File: config.mk
export PLATFORM = asap7
export DESIGN_NAME = xor_stream_decrypt_flat
export DESIGN_NICKNAME = d
export VERILOG_FILES = /design/src/rtl/xor_stream_decrypt_if.sv /design/src/rtl/xor_stream_decrypt.sv /design/src/flat_wrapper.sv
export SDC_FILE = /design/constraint.sdc
export NUM_CORES = 1
export LEC_CHECK = 0
export BUFFER_PORTS_ARGS = -buffer_cell BUFx2_ASAP7_75t_R
export CAP_MARGIN = 15
export CELL_PAD_IN_SITES_DETAIL_PLACEMENT = 1
export CELL_PAD_IN_SITES_GLOBAL_PLACEMENT = 1
export CORE_MARGIN = 1.2
export CORE_UTILIZATION = 46
export CORNER = TC
export DETAILED_ROUTE_END_ITERATION = 10
export GPL_ROUTABILITY_DRIVEN = 0
export PLACE_DENSITY = 0.82
export SLEW_MARGIN = 20
export SYNTH_ARGS = -nofsm -noshare
export SYNTH_HDL_FRONTEND = slang
export SYNTH_SLANG_ARGS = --single-unit
File: constraint.sdc
# times in ps, capacitances in fF
create_clock -name clk -period 640 [get_ports clk]
set_clock_uncertainty 5 [all_clocks]
set_input_delay 160 -clock clk [delete_from_list [all_inputs] [get_ports clk]]
set_output_delay 160 -clock clk [all_outputs]
set_load 5 [all_outputs]
File: src/rtl/xor_stream_decrypt_if.sv
// Valid/ready ciphertext-in and plaintext-out streams of the XOR stream decryptor.
// The decryptor uses the slave view. The source/sink that drives it uses the master view.
interface xor_stream_decrypt_if;
   logic        in_valid;
   logic        in_ready;
   logic [31:0] in_data;
   logic        out_valid;
   logic        out_ready;
   logic [31:0] out_data;

   modport slave (
      input  in_valid, in_data, out_ready,
      output in_ready, out_valid, out_data
   );

   modport master (
      output in_valid, in_data, out_ready,
      input  in_ready, out_valid, out_data
   );
endinterface

File: src/rtl/xor_stream_decrypt.sv
// Word-serial XOR stream decryptor.
// The keystream comes from a 32-bit Galois LFSR (x^32 + x^22 + x^2 + x + 1).
// The datapath has one registered output stage and supports full throughput.
module xor_stream_decrypt #(
   parameter int LEN_W = 8
) (
   input  logic             clk,
   input  logic             rst_n,
   input  logic             start,
   input  logic [31:0]      seed,
   input  logic [LEN_W-1:0] length,
   xor_stream_decrypt_if.slave stream,
   output logic             busy,
   output logic             done
);

   typedef enum logic [1:0] {IDLE, RUN, DRAIN} state_t;

   state_t           state;
   state_t           state_next;
   logic [31:0]      lfsr;
   logic [LEN_W-1:0] count;
   logic             out_valid;
   logic [31:0]      out_data;
   logic             in_ready;
   logic             accept;
   logic             out_fire;
   logic             drain_exit;

   function automatic logic [31:0] lfsr_step(input logic [31:0] s);
      return s[0] ? ((s >> 1) ^ 32'h80200003) : (s >> 1);
   endfunction

   // Handshake qualifiers. The output register may refill in the same cycle it is drained.
   always_comb begin
      in_ready   = (state == RUN) && (!out_valid || stream.out_ready);
      accept     = stream.in_valid && in_ready;
      out_fire   = out_valid && stream.out_ready;
      drain_exit = (state == DRAIN) && (!out_valid || stream.out_ready);
   end

   assign stream.in_ready  = in_ready;
   assign stream.out_valid = out_valid;
   assign stream.out_data  = out_data;
   assign busy             = (state != IDLE);

   // Next-state logic: IDLE -> RUN/DRAIN on start, RUN -> DRAIN on last word, DRAIN -> IDLE once the output empties.
   always_comb begin
      state_next = state;
      case (state)
         IDLE: begin
            if (start) begin
               state_next = (length != '0) ? RUN : DRAIN;
            end
         end
         RUN: begin
            if (accept && (count == LEN_W'(1))) begin
               state_next = DRAIN;
            end
         end
         DRAIN: begin
            if (drain_exit) begin
               state_next = IDLE;
            end
         end
         default: state_next = IDLE;
      endcase
   end

   // State register.
   always_ff @(posedge clk or negedge rst_n) begin
      if (!rst_n) begin
         state <= IDLE;
      end else begin
         state <= state_next;
      end
   end

   // Keystream generator and word counter.
   // Both are loaded on start and advance once per accepted word.
   // A zero seed would lock the LFSR at zero, so it is replaced by one.
   always_ff @(posedge clk or negedge rst_n) begin
      if (!rst_n) begin
         lfsr  <= 32'h00000001;
         count <= '0;
      end else if ((state == IDLE) && start) begin
         lfsr  <= (seed == 32'h0) ? 32'h00000001 : seed;
         count <= length;
      end else if (accept) begin
         lfsr  <= lfsr_step(lfsr);
         count <= count - LEN_W'(1);
      end
   end

   // Output register: it reloads on accept, clears when drained with no refill, and holds under backpressure.
   always_ff @(posedge clk or negedge rst_n) begin
      if (!rst_n) begin
         out_valid <= 1'b0;
         out_data  <= 32'h0;
      end else if (accept) begin
         out_valid <= 1'b1;
         out_data  <= stream.in_data ^ lfsr;
      end else if (out_fire) begin
         out_valid <= 1'b0;
      end
   end

   // Completion pulse: high for the one cycle after the block leaves DRAIN.
   always_ff @(posedge clk or negedge rst_n) begin
      if (!rst_n) begin
         done <= 1'b0;
      end else begin
         done <= drain_exit;
      end
   end

endmodule

File: src/flat_wrapper.sv
// flat-port wrapper written by rule: the top's interface ports become plain ports
module xor_stream_decrypt_flat 
#(
   parameter int LEN_W = 8
)
  (clk, rst_n, start, seed, length, busy, done, stream_in_valid, stream_in_data, stream_out_ready, stream_in_ready, stream_out_valid, stream_out_data);
  xor_stream_decrypt_if stream_i ();
  input  logic clk;
  input  logic rst_n;
  input  logic start;
  input  logic [31:0] seed;
  input  logic [LEN_W-1:0] length;
  output logic busy;
  output logic done;
  input wire logic [$bits(stream_i.in_valid)-1:0] stream_in_valid;
  input wire logic [$bits(stream_i.in_data)-1:0] stream_in_data;
  input wire logic [$bits(stream_i.out_ready)-1:0] stream_out_ready;
  output wire logic [$bits(stream_i.in_ready)-1:0] stream_in_ready;
  output wire logic [$bits(stream_i.out_valid)-1:0] stream_out_valid;
  output wire logic [$bits(stream_i.out_data)-1:0] stream_out_data;
  assign stream_i.in_valid = stream_in_valid;
  assign stream_i.in_data = stream_in_data;
  assign stream_i.out_ready = stream_out_ready;
  assign stream_in_ready = stream_i.in_ready;
  assign stream_out_valid = stream_i.out_valid;
  assign stream_out_data = stream_i.out_data;
  xor_stream_decrypt #(.LEN_W(LEN_W)) u_core (.clk(clk), .rst_n(rst_n), .start(start), .seed(seed), .length(length), .stream(stream_i), .busy(busy), .done(done));
endmodule
== After elaboration in Yosys (flattened, before gate mapping) ==
Index checks and enable logic that the tools add are counted.

* Bits in registers: 76
* Bits of input ports: 77

* Add/subtract/negate cells: 1
* Equality and inequality tests: 6
* Mux-type cells: 13
* Bitwise logic cells: 2
* Reduce and logical (&&, ||, !) cells: 15

{| class="wikitable"
|+ Operators with widths
! cell !! number
|-
| 2-to-1 mux 32 bit || 4
|-
| logical NOT 32 bit || 1
|-
| XOR 32 bit || 1
|-
| 2-to-1 mux 8 bit || 2
|-
| == test 8 x 1 -> 1 bit, second input constant || 1
|-
| 2-to-1 mux 2 bit || 4
|-
| nonzero test 8 bit || 1
|-
| subtractor 8 x 1 -> 8 bit, second input constant || 1
|-
| logical AND 1 bit || 6
|-
| case mux 2 bit (3 select lines) || 1
|-
| nonzero test 2 bit || 3
|-
| inequality test 2 bit, second input constant || 2
|-
| NOT 3 -> 4 bit || 1
|-
| AND reduction 3 bit || 1
|-
| == test 2 x 1 -> 1 bit, second input constant || 1
|-
| == test 2 bit, second input constant || 1
|-
| logical NOT 2 bit || 1
|-
| 2-to-1 mux 1 bit || 2
|-
| inequality test 2 x 1 -> 1 bit, second input constant || 1
|-
| logical NOT 1 bit || 1
|-
| logical OR 1 bit || 1
|}

== Depth between registers and ports, before layout ==
Gate-level depths: netlist of the first run.

* Depth in word-level cells: 7
* Gate-level depth with buffers: 7

== Worst setup path after synthesis of the first run ==
No wires, ideal clock.

* Kind: input port to output port
* Start: in stream_out_ready
* End: out stream_in_ready
* Arrival time: 262.4 ps
* Path slack: 212.6 ps
* Cell stages on the path: 3
* Path buffers: 1
* Cells stage by stage: OR2x2 -> AND3x1 -> BUFx2

* Longest elaborated chain between the ends: 2

{| class="wikitable"
|+ Ends and longest elaborated chain
! what !! RTL line !! text
|-
| start: declaration || flat_wrapper.sv:17 || <nowiki>input wire logic [$bits(stream_i.out_ready)-1:0] stream_out_ready;</nowiki>
|-
| logical OR 1 bit || xor_stream_decrypt.sv:36 || <nowiki>in_ready = (state == RUN) && (!out_valid || stream.out_ready);</nowiki>
|-
| logical AND 1 bit || xor_stream_decrypt.sv:36 ||
|-
| end: declaration || flat_wrapper.sv:18 || <nowiki>output wire logic [$bits(stream_i.in_ready)-1:0] stream_in_ready;</nowiki>
|}

No other way between the ends.

== Worst setup path after layout of the first run ==
Same ends and word-level chain as after synthesis.

==> results of run 1 <==
==> power breakdown <==
part / internal [mW] / leakage (nW) / switching, mW
clock network: 0.0542 / 2.40 / 0.0452
registers: 0.238 / 13.0 / 0.0483
logic: 0.185 / 30.8 / 0.204
==> area by class of cell <==
type                       count  area [um^2]  area share [%]
multi-input combinational    223         24.4            33.7
tie                           76         3.32            4.59
sequential                    76         28.8            39.8
inverter                      72         3.16            4.37
tap                           82         2.39            3.30
clock buffer                  16         1.94            2.68
timing repair buffer         115         8.43            11.6
==> critical path, stage by stage <==
cell                delay [ps]
BUFx2_ASAP7_75t_R           16
OR2x2_ASAP7_75t_R           24
AND3x1_ASAP7_75t_R          25
BUFx3_ASAP7_75t_R           35
BUFx2_ASAP7_75t_R           40
==> kinds of logic after synthesis <==
kind of cell | synth area share [%]
flip-flops | 49.5
XOR/XNOR | 9.64
other | 0.0751
AO/OA/AOI/OAI | 19.8
AND/OR/NAND/NOR | 12.4
buffers and inverters | 8.54
==> placed cells by master (no fill, tap or decap), drive strengths merged <==
master / Yosys / routed
OA222: 1 / 1
NOR2: 6 / 6
OAI21: 3 / 3
AO21: 63 / 63
DFFASRHQN: 76 / 76
AND2: 35 / 35
BUF: 21 / 131
TIEHI: 1 / 76
OR2: 3 / 3
AND5: 1 / 1
AO32: 26 / 26
OR5: 5 / 5
INV: 72 / 72
NOR3: 1 / 1
OR3: 1 / 1
OA211: 3 / 3
OA21: 2 / 2
AO221: 8 / 8
XNOR2: 33 / 33
AND4: 3 / 3
NAND2: 8 / 8
AOI21: 4 / 4
OR4: 7 / 7
AND3: 6 / 6
OA22: 2 / 2
XOR2: 2 / 2
==> sequential cells by signal (all words and copies together), names as in the netlist <==
| signal | cells |
|---|---|
| u_core.done | 1 |
| u_core.stream.out_data | 32 |
| u_core.count | 8 |
| u_core.lfsr | 32 |
| u_core.stream.out_valid | 1 |
| u_core.state | 2 |
==> metal layers <==
metal	part of all wire, %	vias up	GRT usage, %
M1	-	1606	-
M2	35	2326	18.2
M3	49	291	18.1
M4	7.7	89	2.26
M5	7.4	0	4.50
M6	0	0	0
M7	0	-	0
==> metrics by stage <==
step | power, mW | instances | hold WS (ps) | worst slack, ps | utilization, %
after floorplan | 0.608 | 468 | 59.6 | 213 | -
after CTS | 0.778 | 660 | 64.7 | 170 | 58.5
after global placement | 0.672 | 644 | 64.7 | 144 | 57.0
after global routing | 0.802 | 660 | 65.6 | 164 | 58.5
after detailed placement | 0.679 | 644 | 65.0 | 141 | 57.0
final | 0.774 | 660 | 64.1 | 166 | 58.5
==> final timing paths <==
path | to | slack, ps
worst min register to register | u_core.stream.out_data[14] | 64
min in group asynchronous | u_core.stream.out_data[14] | 133
worst max register to register | u_core.count[1] | 260
max in group asynchronous | u_core.lfsr[17] | 371
worst min-delay path | u_core.stream.out_data[14] | 64
worst max-delay path | stream_in_ready | 166
==> impl_summary.md, run 1 <==
Detailed routing
The number of nets with antenna violations after detailed routing is 0. The detailed-route DRC error count is 0. The wire length on M2 is 463 um.

The total wire length after detailed routing is ~1300 um. The DRC violation total after the first TritonRoute iteration is 156. The M3 routed wirelength is 644 um. The via-per-instance ratio is 6.53. After detailed routing, the M4 layer carries roughly 100 um of wire. The via count is between 4000 and 5000. The first detailed-routing pass took 3 iterations. After detailed routing, the average wire length per cell comes to 1.98 um.

GRT
The via count of the first global-routing pass is about 4300. The total routing usage reported by global routing is 8.77%. Entering global routing, the biggest net connects 50 pins.

The first global-routing pass estimated about 2100 um of wire. The final global-route overflow total is 0.

Setup path
The critical path starts at stream_out_ready. Counting cells, the worst reg-to-reg path comes to 5. The critical setup path kind is input port to output port. The launch point of the worst reg-to-reg path is u_core.state[1]. The arrival time at the worst endpoint is approximately 310 ps. The required time of the critical path is between 400 and 500 ps. The launching element type of the critical path is an input port. The maximum fanout encountered on the critical timing path is 26. STA classifies the critical path endpoint as an output port.

Run
The max capacitance violation total is 0.

Clock tree
The number of resized instances in the post-cts repair step is 0. Clock tree synthesis inserted a total of 9 buffers. The clock reaches the later pin of the worst-skew pair after around 63 ps. Buffers added to address setup during post-CTS repair amount to 0. The H-tree was split into 3 levels. The cell chosen for the clock root is BUFx4_ASAP7_75t_R. The number of clock sinks is 76. The clock passes through at most 2 buffers.

The hold buffer count at cts is 0. TritonCTS built the clock tree. The clock edge transition at the registers on the reported setup and hold paths is between 20 and 25 ps.

Timing
Setup repair after global routing left no endpoint under its margin. The number of max-slew violations in the final report is 0. Setup violations remaining at the end of the flow were counted as 0. The hold violation total from the final report was 0.

The time the final worst path needs with I/O delays and setup is 474 ps. Summed over all failing endpoints, the final setup total negative slack is 0 ps. The ratio of final minimum period to clock period is 74.1%. The highest clock rate is 2110 MHz. The measured slew at the worst slew-check pin is 238 ps. The worst pin sits at a relative slew slack of 25.5%.

Die
The total die area is 186 um^2. The die outline height is roughly 14 um. The standard-cell row count is 41. For this configuration, the core starts out at a cell density of 47.0%. During I/O placement, the number of pins put on the boundary was 113. The total area inside the core boundary comes to 124 um^2.

The floorplan step set the die width to about 14 um.

Cells and area
The area growth from synthesis to final layout is 24.4%. The share of layout cells above drive strength 1 is 37.4%. The number of diodes is 0. The number of inserted filler cells in the final layout is 938. The post-layout net count is 650.

The final standard cell area without fillers is 72.4 um^2.

Yosys
The count of synthesis-stage warnings from yosys is 1. The top flip-flop cell by instance count after synthesis is DFFASRHQNx1_ASAP7_75t_R. For this run, the register share of the synthesized area comes to 49.5%.

Synthesis produced 393 cells. Summed over all instances, the cell type with the most area after synthesis is DFFASRHQNx1_ASAP7_75t_R. By area the synthesized netlist is led by DFFASRHQNx1_ASAP7_75t_R 49%, AO21x1_ASAP7_75t_R 9.5%, XNOR2x2_ASAP7_75t_R 9.1%, INVx1_ASAP7_75t_R 5.3%, AO32x1_ASAP7_75t_R 5.2%. The share of async-settable or async-resettable flops after synthesis is between 90% and 100%. Summing every instance area after synthesis gives between 50 and 60 um^2. The most frequently used cell type in the post-synthesis netlist is DFFASRHQNx1_ASAP7_75t_R. After synthesis the netlist holds a flip-flop and latch count of 76. By count the netlist is led by 76 x DFFASRHQNx1_ASAP7_75t_R, 71 x INVx1_ASAP7_75t_R, 63 x AO21x1_ASAP7_75t_R. The portion of synthesized cell area occupied by the leading cell type is 49.5%.

In this run the mean area of a mapped cell was 0.148 um^2. The unique cell type count in the Yosys netlist is 32.

Run status
The run finished with clean final reports.

Min path
The count of cells along the worst hold path is 2. The path type of the worst min-delay path is flip-flop to flip-flop. The source of the worst hold timing path is u_core.stream.out_data[14].

Power and ir drop
VDD sags by at most just over 0.005 V. The leakage power figure is 46.2 nW. In this run the power density over the cells is 10700 mW/mm^2.

Placement
During placement, the flow inserted port buffers numbering 112. After legalization and detailed placement, the total HPWL measured 1010 um. After detailed placement, the total cell area comes to 70.5 um^2.
Power figures use the tool's default switching activity.
==> inputs of run 2 (changes only) <==
- CORE_UTILIZATION: 46 -> 43
- PLACE_DENSITY: 0.82 -> 0.78
- clock period: 640 -> 440 ps (I/O delays scaled with it)
==> run 2 against run 1 <==
  * Sequential share of layout area fell by 0.22 points
  * Final cell count is 0.91% higher
  * Register-to-register slack worse by 150 ps
  * Largest power group unchanged
  * Largest cell class unchanged
  * Critical path type is now flip-flop to output port
  * Count of clock-buffer cells in the layout down 3
==> impl_summary.md, run 2 (synthesis results as in run 1) <==
Die
The die outline height is 14.0 um (+2.8%). The core outline area is 131 um^2 (+5.9%). The standard-cell row count was 42 (+2.4%). The total die area is 197 um^2 (+5.7%). The I/O pin count is 113 (unchanged).

The starting density of the core is 44.4% (-2.6 points). The width of the chip is 14.0 um (+2.8%).

Detailed routing
The number of iterations in the first detailed-routing pass was 4 (+1). The number of nets with antenna violations after detailed routing is 0 (unchanged). The via-per-instance ratio came to 6.55 (+0.29%). The total wire length after detailed routing is 1340 um (+2.8%). The routed length per instance is 2.02 um (+1.9%).

The via count is 4364 (+1.2%). The DRC violation total after the first TritonRoute iteration is 113 (-28%). The detailed-route DRC error count is 0 (unchanged).

Clock tree
The maximum number of buffers from clock root to sink is 2 (unchanged). In this run the clock root is driven by a BUFx4_ASAP7_75t_R. The CTS tree is done.

The number of clock sinks is 76 (unchanged). The total clock buffers created by CTS is 9 (unchanged). The clock insertion delay at the later pin of the skew report is 63 ps (about the same). The level count of the clock H-tree is 3 (unchanged). The hold buffer count at cts is 0 (unchanged). The buffers inserted during post-CTS setup optimization is 0 (unchanged).

The clock edge transition at the registers on the reported setup and hold paths is 25 ps (about the same). The number of resized instances in the post-cts repair step was 0 (unchanged).

Cells and area
The number of inserted filler cells in the final layout is 956 (+1.9%). The library cells used most frequently in the layout, excluding fill and tap cells, are 112 x BUFx2_ASAP7_75t_R, 76 x DFFASRHQNx1_ASAP7_75t_R, 76 x TIEHIx1_ASAP7_75t_R. The post-route non-filler standard cell count was 666 (+0.91%). In the final layout, the registers with the most flip-flops are u_core.lfsr (32), u_core.stream.out_data (32), u_core.count (8). The post-layout net count is 655 (+0.77%). The share of layout cells above drive strength 1 is 37.8% (+0.43 points).

The library cell used most frequently in the layout, excluding fill and tap cells, is BUFx2_ASAP7_75t_R. The number of diodes is 0 (unchanged). The area growth from synthesis to final layout is 25.1%.

Placement
The HPWL reported at the end of detailed placement came to 1050 um (+3.4%). The post-placement setup slack is 75.1 ps (-65.5 ps). The quantity of I/O buffers inserted on ports was 112 (unchanged). The placed cell count is 651 (+1.1%).

Setup path
The arrival time at the worst endpoint is 249 ps (-61 ps). The launching element type of the critical path is a flip-flop. The setup slack on the worst flop-to-flop path came to 112 ps (-148 ps).

The cell depth of the worst flop-to-flop path is 6 (+1). The maximum fanout encountered on the critical timing path is 6 (-77%). The endpoint class of the critical path is an output port. The endpoint identified for the worst register-to-register timing path is u_core.lfsr[19]. The required time of the critical path was 325 ps (-150 ps).

The critical setup path kind is flip-flop to output port. The startpoint identified for the worst register-to-register timing path is u_core.state[0].

Timing
The number of endpoints failing setup at the final stage is 0 (unchanged). The minimum setup slack in the final design is 76.4 ps (-89.4 ps). The hold slack came to 63.6 ps (-0.521 ps). The hold violation total from the final report is 0 (unchanged). The relative slew slack was 39.9% (+14 points). Setup repair after global routing left no endpoint under its margin.

The sum of negative setup slack is 0 ps (unchanged). Of the available clock period, the critical path in the final layout requires 82.6%. The measured slew at the worst slew-check pin was 192 ps (-46.1 ps). Subtracting the final worst setup slack from the clock period gives between 300 and 400 ps. Derived from the worst setup path, the maximum achievable clock frequency is 2750 MHz.

The number of max-slew violations in the final report is 0 (unchanged).

Min path
The path type of the worst min-delay path is flip-flop to flip-flop. For hold timing, the worst endpoint is u_core.stream.out_data[11]. The count of cells along the worst hold path is 2 (unchanged). The worst hold path begins at u_core.stream.out_data[11].

GRT
The final global-route overflow total is 0 (unchanged). The via count of the first global-routing pass is 4332 (-0.32%). The first-pass GRT wire length came to 2120 um (+2.7%). The total routing usage reported by global routing was 8.47% (-0.30 points).

The maximum number of pins on one net before global-route repair is 41 (-18%).

Run status
The flow ran to the end, and the final reports show no timing, DRC or antenna violations.

Power and ir drop
The leakage power figure is 46.8 nW (+1.3%). The peak supply drop is 0.00368 V (-28%). The total power is 1.13 mW (+45%).

The power density over the cells was 15400 mW/mm^2 (+45%).

Run
The max capacitance violation total is 0 (unchanged).
## run 2: cell count changes in the layout (fill, tap and decap cells not counted), sizes merged
cell and delta:
BUF +2, INV +2
## run 2: area by class of cell
| type | count | area (um^2) | share of cell area (%) |
|---|---|---|---|
| Clock inverter | 2 | 0.175 | 0.240 |
| Sequential cell | 76 | 28.8 | 39.5 |
| Inverter | 72 | 3.16 | 4.34 |
| Tap cell | 84 | 2.45 | 3.36 |
| Clock buffer | 13 | 1.68 | 2.30 |
| Multi-Input combinational cell | 223 | 24.4 | 33.5 |
| Tie cell | 76 | 3.32 | 4.56 |
| Timing Repair Buffer | 120 | 8.86 | 12.2 |
## run 2: how the worst max path moves through the flow
stage,endpoint,start,cells after the start,slack [ps]
after detailed placement,u_core.lfsr[19],stream_out_ready,7,75
final,stream_in_ready,u_core.state[0],3,76
after global placement,u_core.lfsr[19],stream_out_ready,7,80
after global routing,stream_in_ready,u_core.state[0],3,61
after CTS,stream_in_ready,u_core.state[0],3,72
after floorplan,stream_in_ready,stream_out_ready,3,113
## run 2: through the flow
| stage | cell area (um^2) | utilization, % |
|---|---|---|
| floorplan | 61.5 | - |
| global placement | 71.0 | 54.2 |
| detailed placement | 71.0 | 54.2 |
| CTS | 72.9 | 55.6 |
| global route | 72.9 | 55.6 |
| finish | 72.9 | 55.6 |
## run 2: power by group
group	total [mW]	internal [mW]	switching, mW
Sequential	0.414	0.345	0.0690
Clock	0.144	0.0730	0.0708
Combinational	0.567	0.270	0.297
## run 2: layer usage
| metal | vias to the layer above | part of all wire [%] | global-route usage, % | wire (um) |
|---|---|---|---|---|
| M3 | 261 | 48 | 16.7 | 642 |
| M6 | 0 | 0 | 0 | 0 |
| M7 | - | 0 | 0 | 0 |
| M1 | 1615 | - | - | - |
| M2 | 2401 | 37 | 18.5 | 502 |
| M4 | 87 | 7.8 | 2.37 | 105 |
| M5 | 0 | 6.9 | 4.08 | 93 |
## run 2: critical path: stages (launching register included)
cell                     delay (ps)
DFFASRHQNx1_ASAP7_75t_R          84
INVx1_ASAP7_75t_R                30
AND3x1_ASAP7_75t_R               38
BUFx2_ASAP7_75t_R                33
